Note: the PDK is modified. The flow below ran on ASAP7 with modified .lib files, in which the cells' delays, pin capacitances and power were randomly rescaled. The results are therefore not those of the original ASAP7. The other PDK files (.lef, .gds, wire RC) are unchanged.

`config.mk`:
```
export PLATFORM = asap7
export DESIGN_NAME = mcp3221_i2c_responder
export DESIGN_NICKNAME = d
export VERILOG_FILES = /design/src/rtl/mcp3221_i2c_pkg.sv /design/src/rtl/i2c_bus_monitor.sv /design/src/rtl/mcp3221_i2c_responder.sv
export SDC_FILE = /design/constraint.sdc
export NUM_CORES = 1
export LEC_CHECK = 0
export BUFFER_PORTS_ARGS = -buffer_cell BUFx2_ASAP7_75t_R
export CAP_MARGIN = 20
export CORE_MARGIN = 1.2
export CORE_UTILIZATION = 55
export CORNER = TC
export CTS_BUF_LIST = BUFx8_ASAP7_75t_R
export DETAILED_ROUTE_END_ITERATION = 12
export HOLD_SLACK_MARGIN = 10.0
export PLACE_DENSITY_LB_ADDON = 0.15
export REMOVE_ABC_BUFFERS = 1
export SLEW_MARGIN = 20
export SYNTH_ARGS = -nofsm -noshare
export SYNTH_HDL_FRONTEND = slang
export SYNTH_HIERARCHICAL = 1
export SYNTH_MINIMUM_KEEP_SIZE = 0
export SYNTH_SLANG_ARGS = --single-unit
export TC_NLDM_LIB_FILES = /design/modified/asap7sc7p5t_AO_RVT_TT_nldm_211120.lib /design/modified/asap7sc7p5t_INVBUF_RVT_TT_nldm_220122.lib /design/modified/asap7sc7p5t_OA_RVT_TT_nldm_211120.lib /design/modified/asap7sc7p5t_SIMPLE_RVT_TT_nldm_211120.lib /design/modified/asap7sc7p5t_SEQ_RVT_TT_nldm_220123.lib
```
`constraint.sdc`:
```
# times in ps, capacitances in fF
create_clock -name clk -period 440 [get_ports clk]
set_input_delay 88 -clock clk [delete_from_list [all_inputs] [get_ports clk]]
set_output_delay 88 -clock clk [all_outputs]
set_load 0.5 [all_outputs]
```
`src/rtl/mcp3221_i2c_pkg.sv`:
```
// Shared types and constants for the MCP3221-style I2C read responder.
package mcp3221_i2c_pkg;

  localparam int unsigned C_DATA_WIDTH = 16;
  localparam int unsigned C_BYTE_BITS  = 8;
  localparam int unsigned C_ADDR_W     = 7;
  localparam int unsigned C_BIT_CNT_W  = 4;
  localparam int unsigned C_COUNT_W    = 8;

  typedef enum logic [2:0] {
    SM_idle,
    SM_get_address,
    SM_ack_address,
    SM_send_data,
    SM_get_master_ack,
    SM_wait_stop
  } sm_state_t;

  // Per-transaction status payload
  typedef struct packed {
    logic [C_COUNT_W-1:0] bytes_sent;
    logic                 master_nack;
  } status_t;

  function automatic logic [C_COUNT_W-1:0] sat_inc(input logic [C_COUNT_W-1:0] v);
    return (v == {C_COUNT_W{1'b1}}) ? v : v + C_COUNT_W'(1);
  endfunction

endpackage

```
`src/rtl/i2c_bus_monitor.sv`:
```
// Synchronises SCL/SDA and flags SCL edges plus START/STOP conditions.
// Optional majority filter enabled by MCP3221_I2C_RESPONDER_GLITCH_FILTER_EN.
module i2c_bus_monitor (
  input  logic clk,
  input  logic reset,
  input  logic scl_i,
  input  logic sda_i,
  output logic scl_rise_o,
  output logic scl_fall_o,
  output logic start_o,
  output logic stop_o,
  output logic sda_o
);

  logic [1:0] scl_sync_q;
  logic [1:0] sda_sync_q;
  logic       scl_flt;
  logic       sda_flt;
  logic       scl_prev_q;
  logic       sda_prev_q;
  logic       scl_rise_q;
  logic       scl_fall_q;
  logic       start_q;
  logic       stop_q;
  logic       sda_q;

  // Idle bus is high, so reset the pipeline high to avoid false edges
  always_ff @(posedge clk or negedge reset) begin
    if (!reset) begin
      scl_sync_q <= 2'b11;
      sda_sync_q <= 2'b11;
    end else begin
      scl_sync_q <= {scl_sync_q[0], scl_i};
      sda_sync_q <= {sda_sync_q[0], sda_i};
    end
  end

`ifdef MCP3221_I2C_RESPONDER_GLITCH_FILTER_EN
  logic [2:0] scl_hist_q;
  logic [2:0] sda_hist_q;

  function automatic logic majority3(input logic [2:0] v);
    return (v[0] & v[1]) | (v[0] & v[2]) | (v[1] & v[2]);
  endfunction

  always_ff @(posedge clk or negedge reset) begin
    if (!reset) begin
      scl_hist_q <= 3'b111;
      sda_hist_q <= 3'b111;
    end else begin
      scl_hist_q <= {scl_hist_q[1:0], scl_sync_q[1]};
      sda_hist_q <= {sda_hist_q[1:0], sda_sync_q[1]};
    end
  end

  assign scl_flt = majority3(scl_hist_q);
  assign sda_flt = majority3(sda_hist_q);
`else
  assign scl_flt = scl_sync_q[1];
  assign sda_flt = sda_sync_q[1];
`endif

  always_ff @(posedge clk or negedge reset) begin
    if (!reset) begin
      scl_prev_q <= 1'b1;
      sda_prev_q <= 1'b1;
      scl_rise_q <= 1'b0;
      scl_fall_q <= 1'b0;
      start_q    <= 1'b0;
      stop_q     <= 1'b0;
      sda_q      <= 1'b1;
    end else begin
      scl_prev_q <= scl_flt;
      sda_prev_q <= sda_flt;
      scl_rise_q <= scl_flt & ~scl_prev_q;
      scl_fall_q <= ~scl_flt & scl_prev_q;
      start_q    <= scl_flt & scl_prev_q & sda_prev_q & ~sda_flt;
      stop_q     <= scl_flt & scl_prev_q & ~sda_prev_q & sda_flt;
      sda_q      <= sda_flt;
    end
  end

  assign scl_rise_o = scl_rise_q;
  assign scl_fall_o = scl_fall_q;
  assign start_o    = start_q;
  assign stop_o     = stop_q;
  assign sda_o      = sda_q;

endmodule

```
`src/rtl/mcp3221_i2c_responder.sv`:
```
// I2C read-only responder serving a 16-bit sample word, MCP3221 style.
// Build option MCP3221_I2C_RESPONDER_GLITCH_FILTER_EN adds a bus glitch filter.
module mcp3221_i2c_responder
  import mcp3221_i2c_pkg::*;
#(
  parameter logic [C_ADDR_W-1:0] G_DEVICE_ADDRESS = 7'h4D
) (
  input  logic                    clk,
  input  logic                    reset,
  input  logic [C_DATA_WIDTH-1:0] din_register_data,
  input  logic                    din_valid,
  output logic                    din_ready,
  input  logic                    i2c_sclk,
  input  logic                    i2c_sda_input,
  output logic                    i2c_sda_output,
  output logic                    sda_is_output,
  output logic [C_COUNT_W-1:0]    dout_bytes_sent,
  output logic                    dout_master_nack,
  output logic                    dout_valid,
  input  logic                    dout_ready
);

  localparam logic [C_BIT_CNT_W-1:0] C_LAST_BIT = C_BIT_CNT_W'(C_BYTE_BITS);

  logic scl_rise;
  logic scl_fall;
  logic bus_start;
  logic bus_stop;
  logic sda_s;

  sm_state_t                state_q,    state_d;
  logic [C_BIT_CNT_W-1:0]   bit_cnt_q,  bit_cnt_d;
  logic [C_BYTE_BITS-1:0]   addr_q,     addr_d;
  logic [C_DATA_WIDTH-1:0]  shift_q,    shift_d;
  logic                     sda_oe_q,   sda_oe_d;
  logic                     byte_idx_q, byte_idx_d;
  status_t                  trans_q,    trans_d;
  status_t                  dout_q,     dout_d;
  logic                     dout_valid_q, dout_valid_d;
  logic [C_DATA_WIDTH-1:0]  hold_q;
  logic                     din_ready_q;
  logic                     post_c;

  i2c_bus_monitor u_bus_monitor (
    .clk        (clk),
    .reset      (reset),
    .scl_i      (i2c_sclk),
    .sda_i      (i2c_sda_input),
    .scl_rise_o (scl_rise),
    .scl_fall_o (scl_fall),
    .start_o    (bus_start),
    .stop_o     (bus_stop),
    .sda_o      (sda_s)
  );

  // Holding register loads whenever a word is offered; shift register is independent
  always_ff @(posedge clk or negedge reset) begin
    if (!reset) begin
      hold_q      <= '0;
      din_ready_q <= 1'b0;
    end else begin
      din_ready_q <= 1'b1;
      if (din_valid && din_ready_q) begin
        hold_q <= din_register_data;
      end
    end
  end

  always_ff @(posedge clk or negedge reset) begin
    if (!reset) begin
      state_q      <= SM_idle;
      bit_cnt_q    <= '0;
      addr_q       <= '0;
      shift_q      <= '0;
      sda_oe_q     <= 1'b0;
      byte_idx_q   <= 1'b0;
      trans_q      <= '0;
      dout_q       <= '0;
      dout_valid_q <= 1'b0;
    end else begin
      state_q      <= state_d;
      bit_cnt_q    <= bit_cnt_d;
      addr_q       <= addr_d;
      shift_q      <= shift_d;
      sda_oe_q     <= sda_oe_d;
      byte_idx_q   <= byte_idx_d;
      trans_q      <= trans_d;
      dout_q       <= dout_d;
      dout_valid_q <= dout_valid_d;
    end
  end

  always_comb begin
    state_d      = state_q;
    bit_cnt_d    = bit_cnt_q;
    addr_d       = addr_q;
    shift_d      = shift_q;
    sda_oe_d     = sda_oe_q;
    byte_idx_d   = byte_idx_q;
    trans_d      = trans_q;
    dout_d       = dout_q;
    dout_valid_d = dout_valid_q && !dout_ready;
    post_c       = 1'b0;

    case (state_q)
      SM_get_address: begin
        if (scl_rise) begin
          addr_d    = {addr_q[C_BYTE_BITS-2:0], sda_s};
          bit_cnt_d = bit_cnt_q + C_BIT_CNT_W'(1);
        end else if (scl_fall && bit_cnt_q == C_LAST_BIT) begin
          bit_cnt_d = '0;
          if (addr_q == {G_DEVICE_ADDRESS, 1'b1}) begin
            sda_oe_d   = 1'b1;
            shift_d    = hold_q;
            byte_idx_d = 1'b0;
            state_d    = SM_ack_address;
          end else begin
            state_d = SM_wait_stop;
          end
        end
      end

      // Ninth falling edge ends the ACK and puts out the first data bit
      SM_ack_address: begin
        if (scl_fall) begin
          sda_oe_d  = ~shift_q[C_DATA_WIDTH-1];
          shift_d   = {shift_q[C_DATA_WIDTH-2:0], 1'b0};
          bit_cnt_d = C_BIT_CNT_W'(1);
          state_d   = SM_send_data;
        end
      end

      SM_send_data: begin
        if (scl_fall) begin
          if (bit_cnt_q == C_LAST_BIT) begin
            sda_oe_d = 1'b0;
            state_d  = SM_get_master_ack;
          end else begin
            sda_oe_d  = ~shift_q[C_DATA_WIDTH-1];
            shift_d   = {shift_q[C_DATA_WIDTH-2:0], 1'b0};
            bit_cnt_d = bit_cnt_q + C_BIT_CNT_W'(1);
          end
        end
      end

      // After the second byte is acknowledged the word is re-sampled
      SM_get_master_ack: begin
        if (scl_rise) begin
          trans_d.bytes_sent = sat_inc(trans_q.bytes_sent);
          bit_cnt_d          = '0;
          if (sda_s) begin
            trans_d.master_nack = 1'b1;
            state_d             = SM_wait_stop;
          end else begin
            if (byte_idx_q) begin
              shift_d = hold_q;
            end
            byte_idx_d = ~byte_idx_q;
            state_d    = SM_send_data;
          end
        end
      end

      default: ;
    endcase

    // A repeated START also closes the current transaction's status
    if (bus_start) begin
      state_d   = SM_get_address;
      bit_cnt_d = '0;
      sda_oe_d  = 1'b0;
      post_c    = (trans_q.bytes_sent != '0);
      trans_d   = '0;
    end else if (bus_stop) begin
      state_d  = SM_idle;
      sda_oe_d = 1'b0;
      post_c   = (trans_q.bytes_sent != '0);
      trans_d  = '0;
    end

    if (post_c) begin
      dout_d       = trans_q;
      dout_valid_d = 1'b1;
    end
  end

  assign din_ready        = din_ready_q;
  assign i2c_sda_output   = 1'b0;
  assign sda_is_output    = sda_oe_q;
  assign dout_bytes_sent  = dout_q.bytes_sent;
  assign dout_master_nack = dout_q.master_nack;
  assign dout_valid       = dout_valid_q;

endmodule

```
`asap7_excerpts/config.mk`:
```
# Excerpt of asap7/config.mk
# A value set with ?= is a default, which the design's own settings replace.
export DONT_USE_CELLS          = *x1p*_ASAP7* *xp*_ASAP7*
export DONT_USE_CELLS          += SDF* ICG*
export IO_PLACER_H             ?= M4
export IO_PLACER_V             ?= M5
export MIN_ROUTING_LAYER       ?= M2
export MIN_CLK_ROUTING_LAYER   ?= M4
export MAX_ROUTING_LAYER       ?= M7
```
`asap7_excerpts/tech.lef`:
```
# Excerpt of asap7/lef/asap7_tech_1x_201209.lef
LAYER M2
  TYPE ROUTING ;
  DIRECTION HORIZONTAL ;
  WIDTH 0.018 ;
  PITCH 0.045 0.036 ;
END M2
LAYER M3
  TYPE ROUTING ;
  DIRECTION VERTICAL ;
  PITCH 0.036 ;
  WIDTH 0.018 ;
END M3
LAYER M4
  TYPE ROUTING ;
  DIRECTION HORIZONTAL ;
  PITCH 0.048 ;
  WIDTH 0.024 ;
END M4
LAYER M5
  TYPE ROUTING ;
  DIRECTION VERTICAL ;
  PITCH 0.048 ;
  WIDTH 0.024 ;
END M5
LAYER M6
  TYPE ROUTING ;
  DIRECTION HORIZONTAL ;
  PITCH 0.064 ;
  WIDTH 0.032 ;
END M6
LAYER M7
  TYPE ROUTING ;
  DIRECTION VERTICAL ;
  PITCH 0.064 ;
  WIDTH 0.032 ;
  TYPE ROUTING ;
  DIRECTION VERTICAL ;
END M7
# Excerpt of asap7/lef/asap7sc7p5t_28_R_1x_220121a.lef
SITE asap7sc7p5t
  CLASS CORE ;
  SIZE 0.054 BY 0.270 ;
END asap7sc7p5t
```
`asap7_excerpts/setRC.tcl`:
```
# Excerpt of asap7/setRC.tcl
# Resistance in kohm and capacitance in fF, per um of wire. Final timing uses extracted values instead.
set_layer_rc -layer M2 -resistance 4.62311E-02 -capacitance 1.84542E-01
set_layer_rc -layer M3 -resistance 3.63251E-02 -capacitance 1.53955E-01
set_layer_rc -layer M4 -resistance 2.03083E-02 -capacitance 1.89434E-01
set_layer_rc -layer M5 -resistance 1.93005E-02 -capacitance 1.71593E-01
set_layer_rc -layer M6 -resistance 1.18619E-02 -capacitance 1.76146E-01
set_layer_rc -layer M7 -resistance 1.25311E-02 -capacitance 1.47030E-01
set_wire_rc -signal -resistance 3.23151E-02 -capacitance 1.73323E-01
set_wire_rc -clock -resistance 5.13971E-02 -capacitance 1.44549E-01
```
`asap7_excerpts/modified/cells.lib`:
```
/* modified .lib: these are not the original PDK's values */
/* An excerpt, not the whole library; the values are the modified ones that the flow read. It holds,
   for a selection of cell families, the type with the most instances after synthesis (run 1). Some
   cells of the worst setup path after synthesis (run 1) are included. Delay tables are given for
   some arcs of that path, cut to the rows and columns near its slews and loads. Where several
   tables fit an arc's edges, the slowest sets its delay; tables that set no delay on this path are
   left out. Further tables are examples, with their first few index points only. All files have the
   units and conditions of the first. Other cells, attributes and tables are omitted. */
/* /design/modified/asap7sc7p5t_AO_RVT_TT_nldm_211120.lib (modified) */
library (asap7sc7p5t_AO_RVT_TT_nldm_211120) {
  delay_model : table_lookup;
  capacitive_load_unit (1,ff);
  leakage_power_unit : "1pW";
  time_unit : "1ps";
  voltage_unit : "1V";
  nom_voltage : 0.7;
  lu_table_template (delay_template_7x7_x1) {
    variable_1 : input_net_transition;
    variable_2 : total_output_net_capacitance;
  }
  power_lut_template (power_template_7x7_x1) {
    variable_1 : input_transition_time;
    variable_2 : total_output_net_capacitance;
  }
  cell (AO21x1_ASAP7_75t_R) {
    area : 0.08748;
    leakage_power () {
      value : 77.6531;
    }
    pin (Y) {
      direction : output;
      function : "(A1 * A2) + (B)";
      timing () {
        related_pin : "A1";
        timing_sense : positive_unate;
        timing_type : combinational;
        cell_rise (delay_template_7x7_x1) {
          index_1 ("5, 10");
          index_2 ("0.72, 1.44");
          values ( \
            "18.6796, 22.346", \
            "19.9208, 23.5854" \
          );
        }
      }
      internal_power () {
        related_pin : "B";
        when : "(!A1 * !A2)";
        rise_power (power_template_7x7_x1) {
          index_1 ("5, 10");
          index_2 ("0.72, 1.44, 2.88");
          values ( \
            "0.0960184, 0.0998697, 0.103023", \
            "0.0920664, 0.0957001, 0.0989691" \
          );
        }
      }
    }
    pin (A1) {
      direction : input;
      capacitance : 0.67835;
    }
    pin (A2) {
      direction : input;
      capacitance : 0.695424;
    }
    pin (B) {
      direction : input;
      capacitance : 0.696299;
    }
  }
}
/* /design/modified/asap7sc7p5t_INVBUF_RVT_TT_nldm_220122.lib (modified) */
library (asap7sc7p5t_INVBUF_RVT_TT_nldm_211120) {
  lu_table_template (delay_template_7x7_x1) {
    variable_1 : input_net_transition;
    variable_2 : total_output_net_capacitance;
  }
  cell (BUFx2_ASAP7_75t_R) {
    area : 0.0729;
    leakage_power () {
      value : 141.883;
    }
    pin (Y) {
      direction : output;
      function : "A";
    }
    pin (A) {
      direction : input;
      capacitance : 0.603735;
    }
  }
  cell (BUFx6f_ASAP7_75t_R) {
    area : 0.1458;
    pin (Y) {
      direction : output;
      function : "A";
      timing () {
        related_pin : "A";
        timing_sense : positive_unate;
        timing_type : combinational;
        cell_rise (delay_template_7x7_x1) {
          index_1 ("20, 40");
          index_2 ("2.88, 5.76, 11.52");
          values ( \
            "34.3224, 38.51, 45.8892", \
            "42.9959, 47.3118, 54.7721" \
          );
        }
        cell_fall (delay_template_7x7_x1) {
          index_1 ("5, 10, 20");
          index_2 ("2.88, 5.76");
          values ( \
            "27.5891, 31.5015", \
            "30.7733, 34.689", \
            "36.9931, 40.8533" \
          );
        }
      }
    }
    pin (A) {
      direction : input;
      capacitance : 1.35924;
    }
  }
  cell (INVx1_ASAP7_75t_R) {
    area : 0.04374;
    leakage_power () {
      value : 32.7416;
    }
    pin (Y) {
      direction : output;
      function : "!A";
      timing () {
        related_pin : "A";
        timing_sense : negative_unate;
        timing_type : combinational;
        cell_rise (delay_template_7x7_x1) {
          index_1 ("5, 10");
          index_2 ("0.72, 1.44");
          values ( \
            "8.35765, 11.9079", \
            "10.5262, 14.0552" \
          );
        }
      }
    }
    pin (A) {
      direction : input;
      capacitance : 0.725316;
    }
  }
}
/* /design/modified/asap7sc7p5t_OA_RVT_TT_nldm_211120.lib (modified) */
library (asap7sc7p5t_OA_RVT_TT_nldm_211120) {
  lu_table_template (delay_template_7x7_x1) {
    variable_1 : input_net_transition;
    variable_2 : total_output_net_capacitance;
  }
  cell (OA211x2_ASAP7_75t_R) {
    area : 0.11664;
    pin (Y) {
      direction : output;
      function : "(A1 * B * C) + (A2 * B * C)";
      timing () {
        related_pin : "B";
        timing_sense : positive_unate;
        timing_type : combinational;
        when : "(A1 * !A2 * C)";
        cell_rise (delay_template_7x7_x1) {
          index_1 ("10, 20, 40, 80");
          index_2 ("1.44, 2.88");
          values ( \
            "48.4345, 55.5588", \
            "52.5484, 59.6692", \
            "60.6733, 67.6629", \
            "72.1134, 79.4573" \
          );
        }
      }
    }
    pin (A1) {
      direction : input;
      capacitance : 0.53202;
    }
    pin (A2) {
      direction : input;
      capacitance : 0.56343;
    }
    pin (B) {
      direction : input;
      capacitance : 0.429255;
    }
    pin (C) {
      direction : input;
      capacitance : 0.440855;
    }
  }
  cell (OA21x2_ASAP7_75t_R) {
    area : 0.10206;
    leakage_power () {
      value : 179.6;
    }
    pin (Y) {
      direction : output;
      function : "(A1 * B) + (A2 * B)";
    }
    pin (A1) {
      direction : input;
      capacitance : 0.604606;
    }
    pin (A2) {
      direction : input;
      capacitance : 0.637531;
    }
    pin (B) {
      direction : input;
      capacitance : 0.624193;
    }
  }
}
/* /design/modified/asap7sc7p5t_SIMPLE_RVT_TT_nldm_211120.lib (modified) */
library (asap7sc7p5t_SIMPLE_RVT_TT_nldm_211120) {
  lu_table_template (delay_template_7x7_x1) {
    variable_1 : input_net_transition;
    variable_2 : total_output_net_capacitance;
  }
  power_lut_template (power_template_7x7_x1) {
    variable_1 : input_transition_time;
    variable_2 : total_output_net_capacitance;
  }
  cell (AND2x2_ASAP7_75t_R) {
    area : 0.08748;
    leakage_power () {
      value : 124.322;
    }
    pin (Y) {
      direction : output;
      function : "(A * B)";
      timing () {
        related_pin : "A";
        timing_sense : positive_unate;
        timing_type : combinational;
        cell_rise (delay_template_7x7_x1) {
          index_1 ("5, 10");
          index_2 ("1.44, 2.88, 5.76");
          values ( \
            "31.9832, 37.8809, 48.1275", \
            "33.9769, 39.8568, 50.1429" \
          );
        }
      }
    }
    pin (A) {
      direction : input;
      capacitance : 0.483326;
    }
    pin (B) {
      direction : input;
      capacitance : 0.526322;
    }
  }
  cell (NAND2x1_ASAP7_75t_R) {
    area : 0.08748;
    leakage_power () {
      value : 57.4784;
    }
    pin (Y) {
      direction : output;
      function : "(!A) + (!B)";
    }
    pin (A) {
      direction : input;
      capacitance : 0.960478;
    }
    pin (B) {
      direction : input;
      capacitance : 0.960621;
    }
  }
  cell (NAND2x2_ASAP7_75t_R) {
    area : 0.1458;
    pin (Y) {
      direction : output;
      function : "(!A) + (!B)";
      timing () {
        related_pin : "B";
        timing_sense : negative_unate;
        timing_type : combinational;
        cell_fall (delay_template_7x7_x1) {
          index_1 ("20, 40, 80");
          index_2 ("1.44, 2.88, 5.76");
          values ( \
            "19.4894, 24.9562, 33.6167", \
            "24.5186, 32.0846, 43.8754", \
            "30.4325, 40.5388, 56.6459" \
          );
        }
      }
    }
    pin (A) {
      direction : input;
      capacitance : 1.86439;
    }
    pin (B) {
      direction : input;
      capacitance : 1.97833;
    }
  }
  cell (NOR2x1_ASAP7_75t_R) {
    area : 0.08748;
    leakage_power () {
      value : 81.2422;
    }
    pin (Y) {
      direction : output;
      function : "(!A * !B)";
      timing () {
        related_pin : "A";
        timing_sense : negative_unate;
        timing_type : combinational;
        cell_rise (delay_template_7x7_x1) {
          index_1 ("5, 10, 20");
          index_2 ("0.72, 1.44, 2.88");
          values ( \
            "12.6298, 16.4477, 23.9691", \
            "14.6759, 18.524, 26.0845", \
            "17.9245, 22.2065, 29.8076" \
          );
        }
      }
      internal_power () {
        related_pin : "B";
        rise_power (power_template_7x7_x1) {
          index_1 ("5, 10, 20");
          index_2 ("0.72, 1.44, 2.88");
          values ( \
            "0.19843, 0.202319, 0.205114", \
            "0.192139, 0.198123, 0.199783", \
            "0.18782, 0.191008, 0.194551" \
          );
        }
      }
    }
    pin (A) {
      direction : input;
      capacitance : 1.13154;
    }
    pin (B) {
      direction : input;
      capacitance : 1.14941;
    }
  }
  cell (OR3x1_ASAP7_75t_R) {
    area : 0.08748;
    leakage_power () {
      value : 113.604;
    }
    pin (Y) {
      direction : output;
      function : "(A) + (B) + (C)";
      timing () {
        related_pin : "B";
        timing_sense : positive_unate;
        timing_type : combinational;
        cell_fall (delay_template_7x7_x1) {
          index_1 ("10, 20, 40");
          index_2 ("0.72, 1.44");
          values ( \
            "29.142, 32.7993", \
            "31.5854, 35.2443", \
            "36.1553, 39.8587" \
          );
        }
      }
    }
    pin (A) {
      direction : input;
      capacitance : 0.538273;
    }
    pin (B) {
      direction : input;
      capacitance : 0.503286;
    }
    pin (C) {
      direction : input;
      capacitance : 0.503547;
    }
  }
  cell (TIEHIx1_ASAP7_75t_R) {
    area : 0.04374;
    leakage_power () {
      value : 0.99959;
    }
    pin (H) {
      direction : output;
      function : "1";
    }
  }
  cell (XNOR2x2_ASAP7_75t_R) {
    area : 0.16038;
    leakage_power () {
      value : 149.018;
    }
    pin (Y) {
      direction : output;
      function : "(A * B) + (!A * !B)";
      timing () {
        related_pin : "A";
        timing_sense : positive_unate;
        timing_type : combinational;
        when : "B";
        cell_rise (delay_template_7x7_x1) {
          index_1 ("5, 10");
          index_2 ("1.44, 2.88");
          values ( \
            "26.1426, 30.5545", \
            "27.521, 31.9323" \
          );
        }
      }
    }
    pin (A) {
      direction : input;
      capacitance : 1.18664;
    }
    pin (B) {
      direction : input;
      capacitance : 1.14722;
    }
  }
}
/* /design/modified/asap7sc7p5t_SEQ_RVT_TT_nldm_220123.lib (modified) */
library (asap7sc7p5t_SEQ_RVT_TT_nldm_220123) {
  lu_table_template (delay_template_7x7) {
    variable_1 : input_net_transition;
    variable_2 : total_output_net_capacitance;
  }
  power_lut_template (passive_power_template_7x1) {
    variable_1 : input_transition_time;
  }
  cell (DFFASRHQNx1_ASAP7_75t_R) {
    area : 0.37908;
    leakage_power () {
      value : 291.441;
    }
    pin (QN) {
      direction : output;
      function : "IQN";
      timing () {
        related_pin : "CLK";
        timing_sense : non_unate;
        timing_type : rising_edge;
        cell_rise (delay_template_7x7) {
          index_1 ("5, 10");
          index_2 ("0.72, 1.44");
          values ( \
            "51.7989, 57.0373", \
            "53.5408, 58.7776" \
          );
        }
      }
    }
    pin (CLK) {
      direction : input;
      capacitance : 0.564737;
      internal_power () {
        when : "(!D * !RESETN * !SETN * !QN)";
        rise_power (passive_power_template_7x1) {
          index_1 ("5, 10");
          values ( \
            "0.272354, 0.26939" \
          );
        }
      }
    }
    pin (D) {
      direction : input;
      capacitance : 0.685248;
    }
    pin (RESETN) {
      direction : input;
      capacitance : 0.902544;
    }
    pin (SETN) {
      direction : input;
      capacitance : 1.31693;
    }
    ff (IQN,IQNN) {
      clear : "!SETN";
      clocked_on : "CLK";
      next_state : "!D";
      preset : "!RESETN";
    }
  }
}
```
Results with the modified .lib:
# Word level (Yosys, flattened, before mapping)
# Index checks and enable logic that the tools add are counted.
[word_totals]
word_cells = 139
input_bits = 22
out_inout_bits = 13
ff_bits = 79
[classes]
mux = 53
add_sub_neg = 2
eq_ne = 29
reduce_logical = 21
bitwise_logic = 13
[ops]
columns = ["op", "count"]
rows = [
  ["16-bit 2-to-1 mux", 9],
  ["16-bit case mux with 4 select lines", 1],
  ["9-bit 2-to-1 mux", 4],
  ["3-bit 2-to-1 mux", 10],
  ["4-bit 2-to-1 mux", 7],
  ["6-bit AND reduction", 3],
  ["1-bit 2-to-1 mux", 17],
  ["8-bit equality test (second input constant)", 2],
  ["4-bit by 2-bit inequality test with 1-bit output (second input constant)", 4],
  ["4-bit case mux with 4 select lines", 1],
  ["2-bit inequality test (second input constant)", 6],
  ["3-bit by 1-bit inequality test with 1-bit output (second input constant)", 4],
  ["4-bit by 1-bit inequality test with 1-bit output (second input constant)", 3],
  ["3-bit case mux with 4 select lines", 1],
  ["10-bit AND reduction", 1],
  ["5-bit nonzero test", 2],
  ["3-bit nonzero test", 3],
  ["8-bit by 1-bit adder with 8-bit output (second input constant)", 1],
  ["8-bit 2-to-1 mux", 1],
  ["8-bit nonzero test", 1],
  ["1-bit bitwise AND", 7],
  ["7-bit AND reduction", 1],
  ["3-bit by 2-bit equality test with 1-bit output (second input constant)", 2],
  ["2-bit by 1-bit inequality test with 1-bit output (second input constant)", 3],
  ["other kinds (16)", 24],
]

# Longest topological paths before layout
# Gate-level depths: netlist (run 1).
[depth]
ltp_word = 7
ltp_mapped = 9
mapped_depth_nobuf = 7

# Cells and area by module
# Netlist (run 1), hierarchy kept.
[modules_own_cells]
columns = ["module", "n_inst", "seq_area_each_um2", "cells_each", "area_each_um2"]
rows = [
  ["mcp3221_i2c_responder", 1, 26.157, 363, 53.786],
  ["i2c_bus_monitor", 1, 3.791, 25, 4.855],
]

# Least setup slack after synthesis (run 1)
# Ideal clock, no wire load.
[synth_timing]
path_type = "register to register"
from = "register state_q[1]"
to = "register trans_q[6] (netlist name)"
n_path_buf = 2
synth_period_minus_slack_ps = 408.3
required_ps = 411.4
arrival_ps = 379.7
setup_time_ps = 28.6
slack_ps = 31.7
stages_incl_launch_ff = 9
cell_sequence = "DFFASRHQNx1 BUFx6f NAND2x2 OR3x2 OR3x1 BUFx6f OR5x1 NAND2x1 OA211x2"
[synth_between]
elab_chain_cells = 3
[synth_rtl]
columns = ["item", "line_no", "text"]
rows = [
  ["from (decl)", "mcp3221_i2c_responder.sv:31", "sm_state_t state_q, state_d;"],
  ["from (signal assigned)", "mcp3221_i2c_responder.sv:71", "state_q <= SM_idle;"],
  ["from (signal assigned)", "mcp3221_i2c_responder.sv:81", "state_q <= state_d;"],
  ["3-bit equality test", "mcp3221_i2c_responder.sv:105", "case (state_q)"],
  ["3-bit nonzero test (no line)", "--", ""],
  ["3-bit AND reduction (no line)", "--", ""],
  ["to (signal assigned)", "mcp3221_i2c_responder.sv:87", "trans_q <= trans_d;"],
  ["to (decl)", "mcp3221_i2c_responder.sv:37", "status_t trans_q, trans_d;"],
]
# No other way between the ends.
# A chain may end at the register's enable or synchronous reset.

# Worst setup path after layout (run 1)
[layout_timing]
from = "register state_q[2]"
to = "register bit_cnt_q[2]"
[layout_between]
elab_chain_cells = 3
word_cells_on_any_way = 13
cone_classes = "eq/ne (9); mux (2); reduce/logical (2)"
[layout_rtl]
columns = ["item", "line_no", "text"]
rows = [
  ["3-bit by 1-bit equality test with 1-bit output, or another cell as far along", "mcp3221_i2c_responder.sv:105", ""],
  ["4-bit by 2-bit inequality test with 1-bit output (no line), or another cell as far along", "--", ""],
  ["6-bit AND reduction (no line) or 4-bit 2-to-1 mux (tied branches)", "--", ""],
  ["to (signal assigned)", "mcp3221_i2c_responder.sv:82", "bit_cnt_q <= bit_cnt_d;"],
  ["to (decl)", "mcp3221_i2c_responder.sv:32", "logic [C_BIT_CNT_W-1:0] bit_cnt_q, bit_cnt_d;"],
]
# Parallel ways exist; a longest one is shown, timed or not.

# The excerpt's cells in the synthesized netlist (run 1)
[synth_cell_usage]
columns = ["lib_cell", "count", "area_um2"]
rows = [
  ["DFFASRHQNx1", 79, 29.947],
  ["INVx1", 50, 2.187],
  ["AO21x1", 47, 4.112],
  ["NOR2x1", 27, 2.362],
  ["AND2x2", 24, 2.100],
  ["OA21x2", 19, 1.939],
  ["NAND2x1", 19, 1.662],
  ["BUFx2", 8, 0.583],
  ["OR3x1", 7, 0.612],
  ["BUFx6f", 6, 0.875],
  ["OA211x2", 6, 0.700],
  ["NAND2x2", 3, 0.437],
  ["XNOR2x2", 2, 0.321],
  ["TIEHIx1", 2, 0.087],
  ["other types (26)", 89, 10.716],
  ["total", 388, 58.641],
]

# Cell delays on the worst setup path before layout (run 1)
# Ideal clock, no wire load.
[synth_path_start]
path_type = "register to register"
launch_clk_at_ps = 0.0
[synth_arcs]
columns = ["lib_cell", "pins", "edges", "input_slew_ps", "fanout", "output_load_fF", "arc_delay_ps", "out_arrival_ps"]
rows = [
  ["DFFASRHQNx1", "CLK to QN", "rise to rise", 0.0, 1, 1.36, 54.7, 54.7],
  ["BUFx6f", "A to Y", "rise to rise", 25.8, 10, 9.66, 46.1, 100.8],
  ["NAND2x2", "B to Y", "rise to fall", 32.6, 3, 1.92, 24.9, 125.7],
  ["OR3x2", "C to Y", "fall to fall", 28.6, 5, 4.03, 47.6, 173.2],
  ["OR3x1", "B to Y", "fall to fall", 24.5, 1, 1.36, 35.9, 209.1],
  ["BUFx6f", "A to Y", "fall to fall", 17.4, 5, 4.72, 37.8, 246.9],
  ["OR5x1", "E to Y", "fall to fall", 17.7, 2, 1.50, 53.9, 300.8],
  ["NAND2x1", "B to Y", "fall to rise", 23.0, 1, 0.43, 23.5, 324.3],
  ["OA211x2", "B to Y", "rise to rise", 36.2, 1, 0.69, 55.4, 379.7],
]
[synth_capture]
arrival_ps = 379.7
required_ps = 411.4
slack_ps = 31.7

Results with the modified .lib:
==> flow_summary.json, run 1 <==
{
  "status": "complete, no violations",
  "cp.required_ps": 527,
  "critPathKind": "reg -> reg",
  "cts_max_path_buffers": 2,
  "swShare_pct": 37.9,
  "grt_max_degree": 43,
  "relSlewSlack_pct": 53.1,
  "slew_violations": 0,
  "ys_types": 40,
  "busiest_layer": "M2",
  "startpoint_type": "register",
  "switchingPower_mw": 0.190,
  "p_int_mw": 0.312,
  "rsz0062_at_grt": "false",
  "reg2reg_slack_ps": 12,
  "crit_start": "state_q[2]",
  "yosysSeqAreaShare_pct": 51.1,
  "fp.dieArea_um2": 162,
  "hold_viol_final": 0,
  "timing.rr.start": "state_q[2]",
  "yosys-top-cells-count": "DFFASRHQNx1, INVx1, AO21x1",
  "clockPowerShare_pct": 26.1,
  "ir_drop_uv": 2580,
  "syn_area_per_cell_um2": 0.151,
  "syn-instance-count": 388,
  "detailedPlace.worstSlack_ps": 6.39,
  "yosys.area_share.simple_pct": 19.8,
  "min_period_over_period_pct": 97.4,
  "start_util_pct": 57.2,
  "finalCriticalPeriod_ps": 428,
  "cts_buffers": 9,
  "ios": 35,
  "setup_viol": 0,
  "async_flop_share_pct": 100,
  "regToRegEndpoint": "bit_cnt_q[2]",
  "clock_latency_ps": 103,
  "synth-seq-cells": 79,
  "antennaDiodeCount": 0,
  "cts_tree": "built",
  "fin_area_um2": 68.9,
  "grt_pass1_vias": 3459,
  "grt_usage_pct": 7.27,
  "r2r_cells": 6,
  "power_frac_comb_pct": 23.3,
  "yosys_warnings": 33,
  "sequentialPowerShare_pct": 50.6,
  "stdcell_count": 592,
  "viasPerCell": 6.18,
  "setup_tns_ps": 0,
  "drt_wl_total_um": 922,
  "skew_ps": 6.68,
  "drive_above_1_share_pct": 27.6,
  "synth_compound_area_share_pct": 20.3,
  "synth_most_common_cell": "DFFASRHQNx1",
  "leakage_nw": 43.2,
  "placement.io_buffers": 33,
  "drt-wirelength-per-cell_um": 1.56,
  "coreArea_um2": 102,
  "cts_root_buffer": "BUFx8",
  "dp_hpwl_um": 659,
  "dieWidth_um": 12.7,
  "hp-start": "din_register_data[9]",
  "grt_pass1_wl_um": 1580,
  "vias": 3659,
  "fmax_mhz": 2330,
  "synth_fa_ha_area_share_pct": 0,
  "drcViolationCount": 0,
  "path_max_fanout": 7,
  "area_growth_pct": 17.5,
  "end_kind": "register",
  "drtIter0Drc": 165,
  "antenna_left": 0,
  "setup_ws_ps": 11.5,
  "drv_cap": 0,
  "cp_data_arrival_time_ps": 515,
  "tightest_slew_ps": 150,
  "m3_usage_pct": 14.0,
  "place_area_um2": 65.9,
  "cts_max_level": 3,
  "grtUsagem2_pct": 17.1,
  "hold_path.class": "in -> reg",
  "gr-total-overflow": 0,
  "synth_area_leaders": "DFFASRHQNx1, AO21x1, AOI211x1",
  "clock-sinks": 79,
  "yosys.area.top_type_share_pct": 51.1,
  "cp-endpoint": "bit_cnt_q[2]",
  "rows": 37,
  "dr.pass1.iters": 4,
  "finish.net_count": 536,
  "m4_usage_pct": 2.26,
  "place_inst": 568,
  "synthFlopType": "DFFASRHQNx1",
  "power_density_nw_per_um2": 7290,
  "path_clk_slew_ps": 31,
  "die_height_um": 12.7,
  "place.gp.congestion": 0.607,
  "synth_top_cell_by_area": "DFFASRHQNx1",
  "synthXorXnorAreaFrac_pct": 0.820,
  "synth_comb_area_leader": "compound AO/OA/AOI/OAI gates",
  "synth_area_um2": 58.6
}
## critical path, cell delays in order (launching register included)
cell and delay (ps):
DFFASRHQNx1 89, INVx1 58, NAND2x2 43, OA211x2 93, AOI22x1 31, AND5x1 75
OR3x2 22
## area by class of cell
cell class                 count  area, um^2
multi-input combinational    233        24.0
clock inverter                 5       0.321
tap                           74        2.16
tie                           81        3.54
timing repair buffer          55        4.62
inverter                      55        2.51
clock buffer                  10        1.75
sequential                    79        29.9
fill                         510        33.6
## registers in the layout, summed over array words and instances, names as in the netlist, 2 cells and up
name                      cells
addr_q                        8
bit_cnt_q                     4
dout_bytes_sent               8
hold_q                       16
shift_q                      16
state_q                       3
trans_q                       9
u_bus_monitor/scl_sync_q      2
u_bus_monitor/sda_sync_q      2
## cells by family after synthesis
family	after synthesis
buffers and inverters	73
DFF	79
AOI/OAI and AO/OA	108
xor gates and xnor gates	3
and+or+nand+nor	122
other	3
## worst min-delay path by stage
stage / cells past startpoint / endpoint / slack [ps]
floorplan: 1 / u_bus_monitor/scl_sync_q[1] / 50
global placement: 1 / u_bus_monitor/sda_sync_q[1] / 50
detailed placement: 1 / u_bus_monitor/sda_sync_q[1] / 51
CTS: 2 / hold_q[3] / 14
global route: 2 / hold_q[2] / 11
finish: 2 / hold_q[9] / 16
## stage by stage
stage | hold slack [ps] | total power, mW | util (%)
after CTS | 14.3 | 0.502 | 66.8
after global placement | 50.5 | 0.371 | 64.3
after floorplan | 50.5 | 0.352 | -
after detailed placement | 50.8 | 0.374 | 64.3
after global routing | 10.7 | 0.520 | 67.2
final | 15.5 | 0.502 | 67.2
## layer usage
layer  vias up  wire [um]
M7           -          0
M6           0          0
M5           0         25
M4          24         74
M3         156        451
M2        2017        371
M1        1462          -
## placed cells by master, fill, tap and decap left out, drive strengths merged, types with 2 or more instances in the layout
cell type	Yosys	final
BUF	18	65
OR4	6	6
OR3	9	9
AO221	2	2
OAI21	3	3
XNOR2	2	2
AOI211	15	15
AOI21	11	11
AND5	3	3
AND2	26	26
TIEHI	2	80
NOR2	29	29
DFFASRHQN	79	79
INV	55	60
AO21	47	47
AO32	3	3
OR2	6	6
AND4	3	3
NAND2	22	22
OA211	6	6
AND3	14	14
OA21	19	19
OR5	3	3
## power by group through the flow
stage               registers (mW)  clock network [mW]  logic [mW]
finish                       0.254               0.131       0.117
global route                 0.256               0.140       0.124
CTS                          0.254               0.133       0.115
detailed placement           0.260                   0       0.114
global placement             0.259                   0       0.112
floorplan                    0.255                   0      0.0966
## repair_timing
action                                  4_1_cts  5_1_grt
hold endpoints to repair                      8        0
gates resized for setup                       0        0
setup buffers                                 2        2
endpoints found under the setup margin        1       16
hold buffers                                  3        0
No activity file was read; power rests on OpenSTA's default activity.
==> inputs of run 2 (changes only) <==
==> constraint.sdc (replaced) <==
# times in ps, capacitances in fF
create_clock -name clk -period 440 [get_ports clk]
set_input_delay 66 -clock clk [delete_from_list [all_inputs] [get_ports clk]]
set_output_delay 66 -clock clk [all_outputs]
set_load 0.5 [all_outputs]
Results with the modified .lib:
==> run 2 against run 1 <==
Against the previous run: final area increased by 1.8%; clock power about the same; sequential share of layout area decreased by 0.79 points; core utilization increased by 1.2 points; critical path type unchanged; critical endpoint is now shift_q[11]; clock skew decreased by 0.50 ps.
==> flow_summary.json, run 2 (same netlist as run 1, synthesis figures left out) <==
{
  "status": "complete, no violations",
  "holdPathEnd": "hold_q[9]",
  "grt_pass1_wl_um": 1600,
  "drtIter0Drc": 118,
  "finalCriticalPeriod_ps": 428,
  "antennaDiodeCount": 0,
  "cts_max_path_buffers": 2,
  "drive_above_1_share_pct": 30.4,
  "coreArea_um2": 102,
  "fmax_mhz": 2340,
  "drv_cap": 0,
  "rsz0062_at_grt": "false",
  "path_clk_slew_ps": 31,
  "gr-total-overflow": 0,
  "reg2reg_slack_ps": 12,
  "cts_tree": "built",
  "reg_top3": "hold_q: 16 flops, shift_q: 16 flops, trans_q: 9 flops",
  "place.gp.congestion": 0.600,
  "end_kind": "register",
  "dr.pass1.iters": 4,
  "multi_input_area_um2": 24.0,
  "relSlewSlack_pct": 34.2,
  "die_height_um": 12.7,
  "drt-m2-wl_um": 368,
  "power_density_nw_per_um2": 7170,
  "slowest_delay_ps": 95,
  "fin_util_pct": 68.4,
  "hold_viol_final": 0,
  "grt_usage_pct": 7.48,
  "critPathKind": "reg -> reg",
  "clock-sinks": 79,
  "wl_m4_um": 68,
  "crit_slowest_cell": "DFFASRHQNx1",
  "setup_viol": 0,
  "path_max_fanout": 12,
  "min_period_over_period_pct": 97.2,
  "viasPerCell": 6.19,
  "tightest_slew_ps": 210,
  "hp-start": "din_register_data[9]",
  "finish.net_count": 555,
  "vias": 3782,
  "setup_tns_ps": 0,
  "m3WireLength_um": 494,
  "fp.dieArea_um2": 162,
  "drt-wirelength-per-cell_um": 1.56,
  "dieWidth_um": 12.7,
  "hold_depth": 3,
  "leakage_nw": 44.2,
  "cts_max_level": 3,
  "regArea_um2": 29.9,
  "timing.rr.start": "state_q[0]",
  "grt_pass1_vias": 3562,
  "start_util_pct": 57.2,
  "regToRegEndpoint": "shift_q[11]",
  "layout_common_cells": "TIEHIx1, DFFASRHQNx1, BUFx2",
  "startpoint_type": "register",
  "skew_ps": 6.18,
  "hold_path.class": "in -> reg",
  "ios": 35,
  "grt_max_degree": 43,
  "crit_chain": "INVx3 > AND3x4 > AOI21x1 > AO221x1 > BUFx3 > AOI211x1 > AO21x1",
  "antenna_left": 0,
  "slew_violations": 0,
  "drt_wl_total_um": 953,
  "topRoutingLayerUsed": "M5",
  "cp.required_ps": 537,
  "cp_data_arrival_time_ps": 524,
  "fill_cells": 555,
  "rows": 37,
  "cts_buffers": 9,
  "clock_latency_ps": 103,
  "area_growth_pct": 19.6,
  "final_common_cell": "TIEHIx1",
  "placement.io_buffers": 33,
  "dp_hpwl_um": 685,
  "ir_drop_uv": 2540,
  "drcViolationCount": 0,
  "r2r_cells": 7,
  "cts_root_buffer": "BUFx8"
}
run 2: report_power, final:
| part | internal [mW] | switching, mW | total [mW] |
|---|---|---|---|
| Combinational | 0.0487 | 0.0701 | 0.119 |
| Sequential | 0.218 | 0.0355 | 0.254 |
| Clock | 0.0457 | 0.0847 | 0.130 |
| Total | 0.313 | 0.190 | 0.503 |
run 2: worst max path at each step:
stage | start | endpoint | slack (ps) | cells past startpoint
finish | state_q[0] | shift_q[11] | 12 | 7
floorplan | state_q[2] | bit_cnt_q[0] | -39 | 5
detailed placement | state_q[1] | bit_cnt_q[2] | 7 | 6
global route | state_q[0] | shift_q[14] | 0.3 | 7
global placement | state_q[1] | bit_cnt_q[2] | 15 | 6
CTS | state_q[2] | bit_cnt_q[2] | 3 | 6
run 2: stage by stage:
| step | instance area [um^2] | hold slack [ps] | cells | setup WS (ps) | total power [mW] |
|---|---|---|---|---|---|
| after CTS | 70.0 | 24.5 | 609 | 3.46 | 0.504 |
| after global routing | 70.2 | 20.8 | 611 | 0.313 | 0.522 |
| final | 70.2 | 25.9 | 611 | 12.4 | 0.503 |
| after global placement | 66.3 | 50.7 | 572 | 15.2 | 0.372 |
| after floorplan | 60.0 | 39.1 | 448 | -39.2 | 0.352 |
| after detailed placement | 66.3 | 50.8 | 572 | 7.34 | 0.375 |
run 2: what timing repair did:
item / 4_1_cts / 5_1_grt
hold buffers: 22 / 0
resized for setup: 0 / 1
hold endpoints to repair: 30 / 0
setup buffers: 0 / 2
setup endpoints to repair: 0 / 9
run 2: layout make-up:
cell class / instances / share of cell area, %
clock inverter: 5 / 0.457
timing repair buffer: 74 / 8.37
inverter: 55 / 3.60
sequential: 79 / 42.7
tap: 74 / 3.08
tie: 81 / 5.05
multi-input combinational: 233 / 34.3
clock buffer: 10 / 2.49
run 2: metal layers:
layer / track usage [%] / vias up
M1: - / 1500
M2: 16.4 / 2100
M3: 15.6 / 159
M4: 2.58 / 23
M5: 2.05 / 0
M6: 0 / 0
M7: 0 / -
run 2: worst max-delay path: cells and delay by family, from the launching register on:
kind                   cells  cell delay [ps]
AOI/OAI and AO/OA          4              148
buffers and inverters      2               98
DFF                        1               95
and+or+nand+nor            1               76
==> inputs of run 3 (changes only) <==
--- a/config.mk
+++ b/config.mk
@@ -8,9 +8,12 @@
 export BUFFER_PORTS_ARGS = -buffer_cell BUFx2_ASAP7_75t_R
 export CAP_MARGIN = 20
+export CELL_PAD_IN_SITES_DETAIL_PLACEMENT = 1
+export CELL_PAD_IN_SITES_GLOBAL_PLACEMENT = 2
 export CORE_MARGIN = 1.2
-export CORE_UTILIZATION = 55
+export CORE_UTILIZATION = 43
 export CORNER = TC
 export CTS_BUF_LIST = BUFx8_ASAP7_75t_R
 export DETAILED_ROUTE_END_ITERATION = 12
+export GPL_TIMING_DRIVEN = 0
 export HOLD_SLACK_MARGIN = 10.0
 export PLACE_DENSITY_LB_ADDON = 0.15
==> constraint.sdc (replaced) <==
# times in ps, capacitances in fF
create_clock -name clk -period 440 [get_ports clk]
set_input_delay 88 -clock clk [delete_from_list [all_inputs] [get_ports clk]]
set_output_delay 88 -clock clk [all_outputs]
set_load 0.5 [all_outputs]
Results with the modified .lib:
==> run 3 against run 2 <==
Against the previous run: the run now ends with setup timing unresolved; first-iteration DRC count decreased by 14%; cell count decreased by 0.65%; non-clock buffer count shrank 15; sequential power barely moved; clock power grew 5%; critical path depth is the same; register-to-register slack lost 15 ps; fmax fell by 3.3%; via count grew 1.0%; count of clock-buffer cells in the layout is 1 higher; largest cell class unchanged.
==> flow_summary.json, run 3 (same netlist as run 1, synthesis figures left out) <==
{
  "regArea_um2": 29.9,
  "cp_data_arrival_time_ps": 529,
  "grt_pass1_wl_um": 1760,
  "area_growth_pct": 20.8,
  "place.gp.congestion": 0.571,
  "rows": 42,
  "placement.io_buffers": 33,
  "end_kind": "register",
  "startpoint_type": "register",
  "min_period_over_period_pct": 101,
  "dieWidth_um": 14.1,
  "coreArea_um2": 132,
  "hold_path.class": "in -> reg",
  "grt_pass1_vias": 3775,
  "power_density_nw_per_um2": 7240,
  "gr-total-overflow": 0,
  "cts_tree": "built",
  "grt_usage_pct": 6.89,
  "setup_ws_ps": -2.40,
  "crit_chain": "BUFx6f > AND2x4 > NAND2x2 > OA211x2 > AOI22x1 > AND5x1 > OR3x2",
  "finalCriticalPeriod_ps": 442,
  "start_util_pct": 44.5,
  "place_inst": 572,
  "drt-wirelength-per-cell_um": 1.75,
  "clock-sinks": 79,
  "hold_viol_final": 0,
  "rsz0062_at_grt": "true",
  "power.total_mw": 0.513,
  "crit_buf_inv": 1,
  "ir_drop_uv": 2560,
  "cts_root_buffer": "BUFx8",
  "vias": 3820,
  "multi_input_area_um2": 24.2,
  "setup_viol": 1,
  "status": "finished, violations left",
  "drv_cap": 0,
  "antenna_left": 0,
  "crit_family": "simple AND/OR/NAND/NOR gates",
  "fill_cells": 894,
  "clock_latency_ps": 104,
  "fin_util_pct": 53.8,
  "drt_wl_total_um": 1060,
  "path_clk_slew_ps": 31,
  "dp_hpwl_um": 738,
  "leakage_nw": 46.1,
  "cts_buffers": 9,
  "antennaDiodeCount": 0,
  "drive_above_1_share_pct": 29.4,
  "layout_common_cells": "TIEHIx1, DFFASRHQNx1, INVx1",
  "stdcell_count": 607,
  "final_common_cell": "TIEHIx1",
  "crit_slowest_cell": "OA211x2",
  "path_max_fanout": 6,
  "viasPerCell": 6.29,
  "violations": "setup timing",
  "dr.pass1.iters": 3,
  "tightest_slew_ps": 156,
  "cts_max_path_buffers": 2,
  "grt_max_degree": 31,
  "reg_top3": "hold_q: 16 flops, shift_q: 16 flops, trans_q: 9 flops",
  "ios": 35,
  "slew_violations": 0,
  "slowest_delay_ps": 89,
  "fp.dieArea_um2": 198,
  "drcViolationCount": 0,
  "cp.required_ps": 526,
  "cts_max_level": 3,
  "finish.net_count": 540,
  "critPathKind": "reg -> reg",
  "drtIter0Drc": 102,
  "relSlewSlack_pct": 51.3,
  "skew_ps": 6.44,
  "die_height_um": 14.1,
  "fmax_mhz": 2260
}
## run 3: cell types whose count changed in the layout (fill, tap and decap cells not counted), sizes merged
cell  before  now
BUF       84   70
## run 3: area by class of cell
type	count	share of cell area, %
clock inverter	5	0.412
sequential	79	42.3
inverter	55	3.60
timing repair buffer	59	8.42
clock buffer	11	2.72
multi-input combinational	233	34.1
tap	84	3.46
tie	81	5.00
## run 3: per-stage QoR
step           cell area [um^2]  setup slack (ps)  hold slack (ps)  TNS (ps)
2_1_floorplan              60.0             -39.2             50.5      -679
3_3_place_gp               64.9              -119             50.9     -2455
3_5_place_dp               66.6             -73.1             51.6      -703
4_1_cts                    70.4             0.127             11.7         0
5_1_grt                    70.8             -8.55             10.1     -16.0
6_report                   70.8             -2.40             15.8     -2.40
## run 3: power breakdown
| group | switching (mW) | internal (mW) |
|---|---|---|
| Sequential | 0.0345 | 0.218 |
| Combinational | 0.0730 | 0.0516 |
| Clock | 0.0863 | 0.0495 |
## run 3: layer usage
layer,wire (um),global-route usage (%),share of wire (%)
M2,422,14.9,40
M3,547,14.2,51
M4,60,1.91,5.6
M5,33,2.70,3.1
M6,0,0,0
M7,0,0,0
## run 3: timing repair
action,in CTS,in global routing
resized for setup,8,2
endpoints found under the hold margin,22,3
setup buffers,10,1
pin swaps,2,4
hold buffers,3,3
gates cloned,2,0
endpoints found under the setup margin,16,2
## run 3: path summary, 6_finish.rpt
| path | slack (ps) | to | start | cells after the start |
|---|---|---|---|---|
| max reg2reg | -2 | bit_cnt_q[2] | state_q[1] | 7 |
| max | -2 | bit_cnt_q[2] | state_q[1] | 7 |
| min | 16 | hold_q[2] | din_register_data[2] | 2 |
| max in group asynchronous | 218 | shift_q[14] | reset | 4 |
| min reg2reg | 50 | u_bus_monitor/sda_sync_q[1] | u_bus_monitor/sda_sync_q[0] | 1 |
| min in group asynchronous | 25 | addr_q[2] | reset | 2 |
